`src/rtl/vote_argmax.sv`:
```
// Sequential argmax over per-class vote counts, one class per clock, with a valid/ready result port.
// Optional VOTE_MARGIN_EN adds a runner-up register and the low_conf flag.
module vote_argmax #(
  parameter int bitlength  = 12,
  parameter int output_dim = 10,
  parameter int idx_width  = 4,
  parameter int margin_min = 5
) (
  input  logic                             clock,
  input  logic                             reset,
  input  logic                             vote_finish,
  input  logic [output_dim*bitlength-1:0]  VoteData,
  input  logic                             result_ready,
  output logic                             result_valid,
  output logic [idx_width-1:0]             result_class,
  output logic [bitlength-1:0]             result_count,
  output logic                             no_votes,
  output logic                             busy,
  output logic                             low_conf
);

  if (((2 ** idx_width) < output_dim) || (margin_min < 0)) begin : g_cfg_check
    $error("vote_argmax: idx_width too narrow for output_dim, or negative margin_min");
  end

  typedef enum logic [1:0] {IDLE, SCAN, LATCH, DONE} state_t;

  localparam logic [idx_width-1:0] LAST = idx_width'(output_dim - 1);

  state_t                          state, state_next;
  logic                            finish_q;
  logic                            pending;
  logic [output_dim*bitlength-1:0] snapshot;
  logic [idx_width-1:0]            idx;
  logic [idx_width-1:0]            best_idx;
  logic [bitlength-1:0]            best_cnt;
  logic [bitlength-1:0]            cur;
  logic                            start_evt;
  logic                            capture;

  assign start_evt = vote_finish & ~finish_q;
  assign capture   = (state == IDLE) && (start_evt || pending);
  assign busy      = (state != IDLE);

  always_comb begin
    cur = '0;
    for (int unsigned i = 0; i < output_dim; i++) begin
      if (idx == idx_width'(i)) cur = snapshot[i*bitlength +: bitlength];
    end
  end

  always_ff @(posedge clock or negedge reset) begin
    if (!reset) state <= IDLE;
    else        state <= state_next;
  end

  // LATCH spends one cycle moving the final best into the output registers,
  // which yields output_dim+1 edges from start to result_valid.
  always_comb begin
    state_next = state;
    case (state)
      IDLE:    if (start_evt || pending) state_next = SCAN;
      SCAN:    if (idx == LAST) state_next = LATCH;
      LATCH:   state_next = DONE;
      DONE:    if (result_valid && result_ready) state_next = IDLE;
      default: state_next = IDLE;
    endcase
  end

`ifdef VOTE_MARGIN_EN
  localparam logic [bitlength-1:0] MARGIN = bitlength'(margin_min);
  logic [bitlength-1:0] second_cnt;
`endif

  always_ff @(posedge clock or negedge reset) begin
    if (!reset) begin
      finish_q     <= 1'b0;
      pending      <= 1'b0;
      snapshot     <= '0;
      idx          <= '0;
      best_idx     <= '0;
      best_cnt     <= '0;
      result_valid <= 1'b0;
      result_class <= '0;
      result_count <= '0;
      no_votes     <= 1'b0;
`ifdef VOTE_MARGIN_EN
      second_cnt   <= '0;
      low_conf     <= 1'b0;
`endif
    end else begin
      finish_q <= vote_finish;

      // A finish edge while busy is remembered once; repeats collapse into it.
      if (start_evt && (state != IDLE)) pending <= 1'b1;
      else if (capture)                 pending <= 1'b0;

      if (capture) begin
        snapshot <= VoteData;
        idx      <= '0;
        best_idx <= '0;
        best_cnt <= '0;
`ifdef VOTE_MARGIN_EN
        second_cnt <= '0;
`endif
      end

      if (state == SCAN) begin
        idx <= idx + 1'b1;
        if (cur > best_cnt) begin
          best_cnt <= cur;
          best_idx <= idx;
`ifdef VOTE_MARGIN_EN
          second_cnt <= best_cnt;
`endif
        end
`ifdef VOTE_MARGIN_EN
        else if (cur > second_cnt) begin
          second_cnt <= cur;
        end
`endif
      end

      if (state == LATCH) begin
        result_valid <= 1'b1;
        result_class <= best_idx;
        result_count <= best_cnt;
        no_votes     <= (best_cnt == '0);
`ifdef VOTE_MARGIN_EN
        low_conf     <= ((best_cnt - second_cnt) < MARGIN);
`endif
      end

      if ((state == DONE) && result_valid && result_ready) result_valid <= 1'b0;
    end
  end

`ifndef VOTE_MARGIN_EN
  assign low_conf = 1'b0;
`endif

endmodule

```
`config.mk`:
```
export PLATFORM = asap7
export DESIGN_NAME = vote_argmax
export DESIGN_NICKNAME = d
export VERILOG_FILES = /design/src/rtl/vote_argmax.sv
export SDC_FILE = /design/constraint.sdc
export NUM_CORES = 1
export LEC_CHECK = 0
export ABC_AREA = 0
export BUFFER_PORTS_ARGS = -buffer_cell BUFx3_ASAP7_75t_R
export CORE_ASPECT_RATIO = 0.6
export CORE_MARGIN = 1
export CORE_UTILIZATION = 35
export CORNER = BC
export CTS_CLUSTER_SIZE = 12
export DETAILED_ROUTE_END_ITERATION = 8
export GPL_ROUTABILITY_DRIVEN = 0
export PLACE_DENSITY = 0.62
export SETUP_SLACK_MARGIN = 2.0
export SLEW_MARGIN = 20
export SYNTH_ARGS = -nofsm -noshare
export SYNTH_HDL_FRONTEND = slang
export SYNTH_SLANG_ARGS = --single-unit
```
`constraint.sdc`:
```
# times in ps, capacitances in fF
create_clock -name clock -period 380 [get_ports clock]
set_input_delay 95 -clock clock [delete_from_list [all_inputs] [get_ports clock]]
set_output_delay 95 -clock clock [all_outputs]
set_load 2 [all_outputs]
```
== Yosys cells after proc, flatten, opt, wreduce, memory -nomap -nowiden ==
Index checks and enable logic that the tools add are counted.

* Flip-flop bits (word level): 162
* Input bits: 124
* Output and inout bits: 20
* Word-level logic and storage cells: 70

* Add/sub/neg operators: 1
* Order comparisons: 1
* Equal/unequal tests: 15
* Multiplexer cells: 26
* Bitwise logic cells: 2
* Reductions and logical operators: 14

{| class="wikitable"
|+ Operator list
! kind !! number
|-
| $mux 12 || 13
|-
| $mux 4 || 5
|-
| $eq 4x3->1 const B || 4
|-
| $gt 12x12->1 || 1
|-
| $logic_not 12->1 || 1
|-
| $eq 4x2->1 const B || 2
|-
| $eq 4x4->1 const B || 2
|-
| $pmux 2 s4 || 1
|-
| $reduce_bool 2->1 || 4
|-
| $mux 2 || 3
|-
| $logic_and 1x1->1 || 5
|-
| $add 4x1->4 const B || 1
|-
| $eq 2x2->1 const B || 2
|-
| $eq 4x1->1 const B || 1
|-
| $logic_not 4->1 || 1
|-
| $mux 1 || 4
|-
| $ne 2x2->1 const B || 2
|-
| $reduce_and 3->1 || 1
|-
| $eq 2x1->1 const B || 1
|-
| $logic_not 2->1 || 1
|-
| $ne 2x1->1 const B || 1
|-
| $and 1x1->1 || 1
|-
| $logic_or 1x1->1 || 1
|-
| $not 1->1 || 1
|}

== Longest topological paths before layout ==
Gate-level depths: netlist of run 1.

* Depth in word-level cells: 14
* Gate-level depth with buffers: 14
* Depth with buffers taken out: 10

== Worst setup path before layout of run 1 ==
OpenSTA, ideal clock, no wires.

* Kind: flip-flop to flip-flop
* Start: register idx[3]
* End: register best_cnt[5]
* Library setup time: 14.6 ps
* Data arrival time: 305.1 ps
* Required time: 365.4 ps
* Setup slack: 60.3 ps
* Cell stages (with the launch flop): 13
* Path buffers: 3
* Period minus slack after synthesis: 319.7 ps
* Cells stage by stage: DFFASRHQNx1 BUFx4f BUFx3 AND3x1 OA211x2 OR5x1 XOR2x2 AND4x1 AO221x1 AO31x2 BUFx3 AND3x1 AO21x2

* Cells in the longest elaborated chain, start to end: 14
* Elaborated cells between the ends (all ways): 23
* Those cells by class: 1 x order compare; 9 x eq/ne; 12 x mux; 1 x reduce/logical

{| class="wikitable"
|+ Ends and longest elaborated chain
! what !! line !! RTL
|-
| start: declaration || 34 || <nowiki>logic [idx_width-1:0] idx;</nowiki>
|-
| start signal: assignment || 109 || <nowiki>idx <= idx + 1'b1;</nowiki>
|-
| $logic_not 4->1 || 48 || <nowiki>if (idx == idx_width'(i)) cur = snapshot[i*bitlength +: bitlength];</nowiki>
|-
| $mux 12 (9 in a row) || 48 ||
|-
| $mux 12 (*) || 48 ||
|-
| $gt 12x12->1 || 110 || <nowiki>if (cur > best_cnt) begin</nowiki>
|-
| $mux 12 (*) || 110 ||
|-
| $mux 12 (*) || 108 || <nowiki>if (state == SCAN) begin</nowiki>
|-
| end signal: assignment || 111 || <nowiki>best_cnt <= cur;</nowiki>
|-
| end: declaration || 36 || <nowiki>logic [bitlength-1:0] best_cnt;</nowiki>
|}

Mark *: on every way between the ends. The rest lies on a longest branch, timed or not.
A chain may end at the register's enable or synchronous reset.

== Worst setup path after layout of run 1 ==
* Start: register idx[0]
* End: register best_idx[1]

* Cells in the longest elaborated chain, start to end: 14
* Elaborated cells between the ends (all ways): 23
* Those cells by class: 1 x order compare; 9 x eq/ne; 12 x mux; 1 x reduce/logical

{| class="wikitable"
|+ Ends and longest elaborated chain
! what !! line !! RTL
|-
| $logic_not 4->1 || 48 ||
|-
| $mux 12 (9 in a row) || 48 ||
|-
| $mux 12 (*) || 48 ||
|-
| $gt 12x12->1 (*) || 110 ||
|-
| $mux 4 (*) || 110 ||
|-
| $mux 4 (*) || 108 ||
|-
| end signal: assignment || 112 || <nowiki>best_idx <= idx;</nowiki>
|-
| end: declaration || 35 || <nowiki>logic [idx_width-1:0] best_idx;</nowiki>
|}

Marks and branches as above.

==> results.sh, run 1 <==
export IMPL_min_to="finish_q$_DFF_PN0_"
export IMPL_worstSetupPathType="register to register"
export IMPL_cellPowerDensity_nw_per_um2=27900
export IMPL_cp_required_ps=422
export IMPL_r2r_start="idx[0]$_DFFE_PN0P_"
export IMPL_initial_core_util_pct=35.8
export IMPL_die_area_sq_um=439
export IMPL_place_hpwl_um=2410
export IMPL_hold_violations=0
export IMPL_ir_worst_vdd_mv=8.52
export IMPL_hold_buffers=0
export IMPL_root_buffer="BUFx8"
export IMPL_yosys_warnings=1
export IMPL_cts_sinks=162
export IMPL_rr_endpoint="best_idx[1]$_DFF_PN0_"
export IMPL_clockBufferDepth=2
export IMPL_avgRoutedWirePerCell_um=2.54
export IMPL_coreArea_sq_um=349
export IMPL_setup_tns_ps=0
export IMPL_skew_ps=8.69
export IMPL_antenna_left=0
export IMPL_cts_tree="done"
export IMPL_worst_path_most_repeated_cell="AND3x1"
export IMPL_ys_types=46
export IMPL_hold_class="input port to register"
export IMPL_area_delta_synth_final_pct=22.4
export IMPL_synth_seq_cells=162
export IMPL_dr_first_iter_drc_count=406
export IMPL_crit_chain="BUFx3 > AND3x1 > OA211x2 > AO21x1 > OR4x1 > XOR2x2 > AND3x1 > AND3x1 > AO31x2 > NAND2x2 > BUFx6f > OAI21x1"
export IMPL_placementRows=53
export IMPL_rr_worst_depth=12
export IMPL_fin_crit_sh_pct=96.3
export IMPL_drt_wl_total_um=3220
export IMPL_grt_overflow=0
export IMPL_syn_mean_instance_area_sq_um=0.145
export IMPL_cp_slowest_cell="DFFASRHQNx1"
export IMPL_dp_cells=1229
export IMPL_path_max_fanout=17
export IMPL_critPathMaxStageDelay_ps=51
export IMPL_slew_limit_headroom_pct=55.7
export IMPL_cts_max_level=4
export IMPL_drt_vias_per_instance=7.35
export IMPL_grt_pass1_vias=8228
export IMPL_cts_clk_slew_worst_paths_ps=10
export IMPL_io_buffers=142
export IMPL_drc_errors=0
export IMPL_status="finished clean"
export IMPL_synth_area_sq_um=125
export IMPL_synthArstFlopShare_pct=100
export IMPL_r2r_setup_slack_ps=14
export IMPL_synthCells=861
export IMPL_placed_area_sq_um=145
export IMPL_diodes=0
export IMPL_period_minus_slack_ps=366
export IMPL_min_path_cells=1
export IMPL_critPathLaunchType="register"
export IMPL_cp_arrival_ps=408
export IMPL_setup_violations=0
export IMPL_clock_latency_ps=63
export IMPL_grt_max_degree=72
export IMPL_p_leak_uw=0.0791
export IMPL_max_slew_worst_pin_slew_ps=142
export IMPL_drive_gt1_share_pct=28.2
export IMPL_rsz0062_at_grt="false"
export IMPL_finalInstanceArea_sq_um=153
export IMPL_min_from="vote_finish"
export IMPL_via_count=9311
export IMPL_fmax_mhz=2730
export IMPL_die_height_um=16.6
export IMPL_max_cap_viol_count=0
export IMPL_finalMaxSlewViolations=0
export IMPL_ys_seq_area_share_pct=49.2
export IMPL_synth_main_ff_cell="DFFASRHQNx1"
export IMPL_end_kind="register"
export IMPL_die_x_um=26.4
export IMPL_num_io_pins=144
export IMPL_layout_nets=1271
export IMPL_grtUsageTotal_pct=8.88
export IMPL_instances_no_fill=1266
export IMPL_cts_buffers=17
export IMPL_first_pass_iters=4
export IMPL_grt_pass1_wl_um=4780
export IMPL_fin_hold_ws_ps=31.4
## cell usage after synthesis, drive strengths merged, types with 2 or more instances
| cell | count | area (sq um) |
|---|---|---|
| OAI21 | 6 | 0.700 |
| OA21 | 22 | 2.25 |
| XOR2 | 9 | 1.44 |
| AND2 | 39 | 3.41 |
| OAI22 | 3 | 0.437 |
| OR4 | 17 | 1.74 |
| OR5 | 3 | 0.350 |
| OA22 | 3 | 0.437 |
| AO222 | 2 | 0.350 |
| INV | 68 | 3.08 |
| NOR2 | 111 | 9.77 |
| AND4 | 8 | 0.816 |
| AND5 | 5 | 0.583 |
| OA31 | 2 | 0.437 |
| AO31 | 2 | 0.467 |
| AO32 | 3 | 0.350 |
| OR3 | 39 | 3.41 |
| AO21 | 158 | 13.9 |
| AND3 | 20 | 1.75 |
| OA211 | 16 | 1.87 |
| BUF | 63 | 5.50 |
| AOI21 | 19 | 2.22 |
| DFFASRHQN | 162 | 61.4 |
| NAND2 | 52 | 4.67 |
| AO221 | 2 | 0.292 |
| MAJ | 5 | 0.656 |
| XNOR2 | 2 | 0.321 |
| OR2 | 10 | 0.875 |
## stage by stage
step                      util, %  setup WS [ps]  total power (uW)
after detailed placement     41.6           11.6              3410
after floorplan                 -           60.3              3130
after global placement       41.6           14.2              3400
after CTS                    43.7           8.75              4220
after global routing         43.9           5.60              4400
final                        43.9           14.0              4270
## logic make-up (layout without fill, tap and decap cells)
family          after synthesis  after routing  synth area share [%]
simple gates                306            306                  22.2
compound gates              244            244                  19.8
flops                       162            162                  49.2
buf+inv                     131            269                  6.86
xor+xnor                     11             11                  1.41
fa+ha+maj                     5              5                 0.525
other cells                   2            163                0.0700
## final cells by class
cell class,count,area [sq um]
clock buffer,23,6.53
timing repair buffer,169,15.8
sequential,162,61.4
clock inverter,9,0.816
fill,1745,196
tap,106,3.09
multi-input combinational,566,55.0
inverter,68,3.09
tie,163,7.13
## cell usage in the layout, fill, tap and decap left out, types with 8 or more instances in the layout
cell         instances
NOR2x1             110
TIEHIx1            162
NAND2x1             50
BUFx6f              12
XOR2x2               9
BUFx3              156
OA21x2              22
AO21x1             155
AND4x1               8
OA211x2             16
DFFASRHQNx1        162
INVx1               64
OR3x1               39
OR2x2               10
BUFx16f             16
AND3x1              19
OR4x1               17
AND2x2              39
AOI21x1             19
## registers in the layout, indices dropped and copies added (netlist names)
register / cells
result_class: 4
idx: 4
result_valid: 1
best_cnt: 12
result_count: 12
best_idx: 4
finish_q: 1
no_votes: 1
snapshot: 120
pending: 1
state: 2
## worst max path at each step
| stage | slack [ps] | to | startpoint | cells past startpoint |
|---|---|---|---|---|
| finish | 14 | best_idx[1]$_DFF_PN0_ | idx[0]$_DFFE_PN0P_ | 12 |
| global route | 6 | best_idx[1]$_DFF_PN0_ | idx[0]$_DFFE_PN0P_ | 12 |
| CTS | 9 | best_cnt[7]$_DFF_PN0_ | idx[1]$_DFFE_PN0P_ | 10 |
| detailed placement | 12 | best_cnt[7]$_DFF_PN0_ | idx[1]$_DFFE_PN0P_ | 10 |
| global placement | 14 | best_cnt[7]$_DFF_PN0_ | idx[1]$_DFFE_PN0P_ | 10 |
| floorplan | 60 | best_cnt[5]$_DFF_PN0_ | idx[3]$_DFFE_PN0P_ | 12 |
## per-layer routing
layer | global-route usage [%] | vias up | wire, um
M7 | 0 | - | 0
M6 | 0 | 0 | 1
M5 | 2.80 | 2 | 116
M4 | 3.49 | 114 | 417
M3 | 13.8 | 743 | 1290
M2 | 24.4 | 5147 | 1390
M1 | - | 3305 | -
## worst max-delay path: cells and delay by family, from the launching register on
family	cells	cell delay [ps]
and+or+nand+nor	5	116
buffers and inverters	2	48
AOI/OAI and AO/OA	4	96
xor gates and xnor gates	1	28
DFF	1	51
## repair_timing
item                       in CTS  in global routing
setup buffers                   0                  5
gates resized for setup         0                  1
setup endpoints to repair       0                 16
## power breakdown
group / internal (uW) / total, uW / switching [uW]
sequential: 1110 / 1380 / 264
combinational: 1040 / 2090 / 1050
clock: 506 / 801 / 295
total: 2660 / 4270 / 1610
Power figures use the tool's default switching activity.
==> run 2, diff against run 1 <==
- CORE_MARGIN: 1 -> 3
==> run 2 against run 1 <==
Against the previous run:
- global-route usage shrank 2.4 points
- wire length up 7.7%
- sequential power barely moved
- via count fell by 1.3%
- final area fell by 0.38%
- hold slack better by 0.52 ps
- core utilization decreased by 0.17 points
- count of clock-buffer cells in the layout is 2 lower
- non-clock buffer count increased by 1
- largest power group unchanged
- highest routed layer is now M5
==> results.sh, run 2 (synthesis results as in run 1) <==
export IMPL_status="finished clean"
export IMPL_fin_crit_sh_pct=95.5
export IMPL_worstSetupPathType="register to register"
export IMPL_max_cap_viol_count=0
export IMPL_cellPowerDensity_nw_per_um2=27600
export IMPL_clockBufferDepth=2
export IMPL_r2r_setup_slack_ps=17
export IMPL_dr_first_iter_drc_count=283
export IMPL_coreArea_sq_um=349
export IMPL_routed_wl_m3_um=1310
export IMPL_drc_errors=0
export IMPL_drive_gt1_share_pct=28.3
export IMPL_hold_class="input port to register"
export IMPL_num_io_pins=144
export IMPL_top_layer="M5"
export IMPL_max_slew_worst_pin_slew_ps=173
export IMPL_cts_clk_slew_worst_paths_ps=11
export IMPL_m2_length_um=1380
export IMPL_grt_max_degree=69
export IMPL_slew_limit_headroom_pct=45.9
export IMPL_root_buffer="BUFx8"
export IMPL_nFillCells=1784
export IMPL_cts_max_level=4
export IMPL_grt_pass1_wl_um=5010
export IMPL_fin_hold_ws_ps=32.0
export IMPL_place_hpwl_um=2680
export IMPL_first_pass_iters=4
export IMPL_largestRegisters="snapshot (120), best_cnt (12), result_count (12)"
export IMPL_setup_violations=0
export IMPL_cts_buffers=17
export IMPL_cts_sinks=162
export IMPL_cp_arrival_ps=416
export IMPL_avgRoutedWirePerCell_um=2.73
export IMPL_period_minus_slack_ps=363
export IMPL_grt_overflow=0
export IMPL_layout_nets=1272
export IMPL_rr_endpoint="best_cnt[8]$_DFF_PN0_"
export IMPL_initial_core_util_pct=35.8
export IMPL_skew_ps=6.18
export IMPL_setup_tns_ps=0
export IMPL_cts_tree="done"
export IMPL_fmax_mhz=2760
export IMPL_area_delta_synth_final_pct=21.9
export IMPL_hold_violations=0
export IMPL_end_kind="register"
export IMPL_drt_wl_total_um=3460
export IMPL_r2r_start="idx[0]$_DFFE_PN0P_"
export IMPL_grtUsageTotal_pct=6.53
export IMPL_diodes=0
export IMPL_critPathLaunchType="register"
export IMPL_die_x_um=30.4
export IMPL_die_area_sq_um=627
export IMPL_finalMaxSlewViolations=0
export IMPL_drt_vias_per_instance=7.25
export IMPL_ir_worst_vdd_mv=8.85
export IMPL_placementRows=53
export IMPL_cp_required_ps=433
export IMPL_endpoint="best_cnt[8]$_DFF_PN0_"
export IMPL_via_count=9190
export IMPL_clock_latency_ps=63
export IMPL_path_max_fanout=27
export IMPL_die_height_um=20.6
export IMPL_rr_worst_depth=10
export IMPL_timing_critical_path_from="idx[0]$_DFFE_PN0P_"
export IMPL_final_cell_mix="DFFASRHQNx1, TIEHIx1, BUFx3"
export IMPL_antenna_left=0
export IMPL_io_buffers=142
export IMPL_wl_m4_um=475
export IMPL_p_leak_uw=0.0784
export IMPL_grt_pass1_vias=8102
export IMPL_top_register="snapshot"
export IMPL_largest_reg_flops=120
export IMPL_rsz0062_at_grt="false"
run 2: cell types whose count changed in the layout (fill, tap and decap cells not counted), sizes merged:
cell / before / now
INV: 77 / 79
BUF: 192 / 191
run 2: layer usage:
layer / GRT usage (%) / vias to the layer above
M1: - / 3307
M2: 15.7 / 5098
M3: 9.73 / 654
M4: 3.67 / 131
M5: 3.65 / 0
M6: 0 / 0
M7: 0 / -
run 2: per-stage QoR:
step                      cells  total power, uW  area [sq um]  setup slack [ps]  util, %
final                      1267             4200           152              17.2     43.7
after global routing       1267             4330           152              6.39     43.7
after CTS                  1264             4180           152              3.42     43.5
after detailed placement   1232             3400           145              8.02     41.5
after global placement     1232             3400           145              13.5     41.5
after floorplan            1022             3130           132              60.3        -
run 2: final cells by class:
cell class                 count  area (sq um)  share of cell area [%]
clock buffer                  21          6.12                    4.02
clock inverter                11         0.904                   0.594
inverter                      68          3.09                    2.03
multi-input combinational    566          55.0                    36.1
sequential                   162          61.4                    40.3
tap                          106          3.09                    2.03
tie                          163          7.13                    4.68
timing repair buffer         170          15.6                    10.2
run 2: worst min path at each step:
stage	from	to	depth (start not counted)
6_report	vote_finish	finish_q$_DFF_PN0_	1
5_1_grt	vote_finish	finish_q$_DFF_PN0_	1
4_1_cts	vote_finish	finish_q$_DFF_PN0_	1
3_5_place_dp	snapshot[66]$_DFFE_PN0P_	snapshot[66]$_DFFE_PN0P_	2
3_3_place_gp	snapshot[61]$_DFFE_PN0P_	snapshot[61]$_DFFE_PN0P_	2
2_1_floorplan	snapshot[102]$_DFFE_PN0P_	snapshot[102]$_DFFE_PN0P_	2
run 2: critical path, stage by stage (launching register included):
cell and delay, ps:
DFFASRHQNx1 54, BUFx4f 30, AND3x1 24, OA211x2 28
OR5x1 39, XOR2x2 28, AND4x1 24, AND3x1 25
AO31x2 36, NAND2x2 27, AO21x2 27
run 2: power breakdown:
part           switching [uW]  total (uW)  internal, uW
Sequential                258        1370          1120
Combinational            1030        2050          1020
Clock                     296         772           477
run 2: what timing repair did:
item                                    4_1_cts  5_1_grt
hold endpoints to repair                      0        0
resized for setup                             0        3
hold buffers                                  0        0
setup buffers                                 0        3
endpoints found under the setup margin        0       16
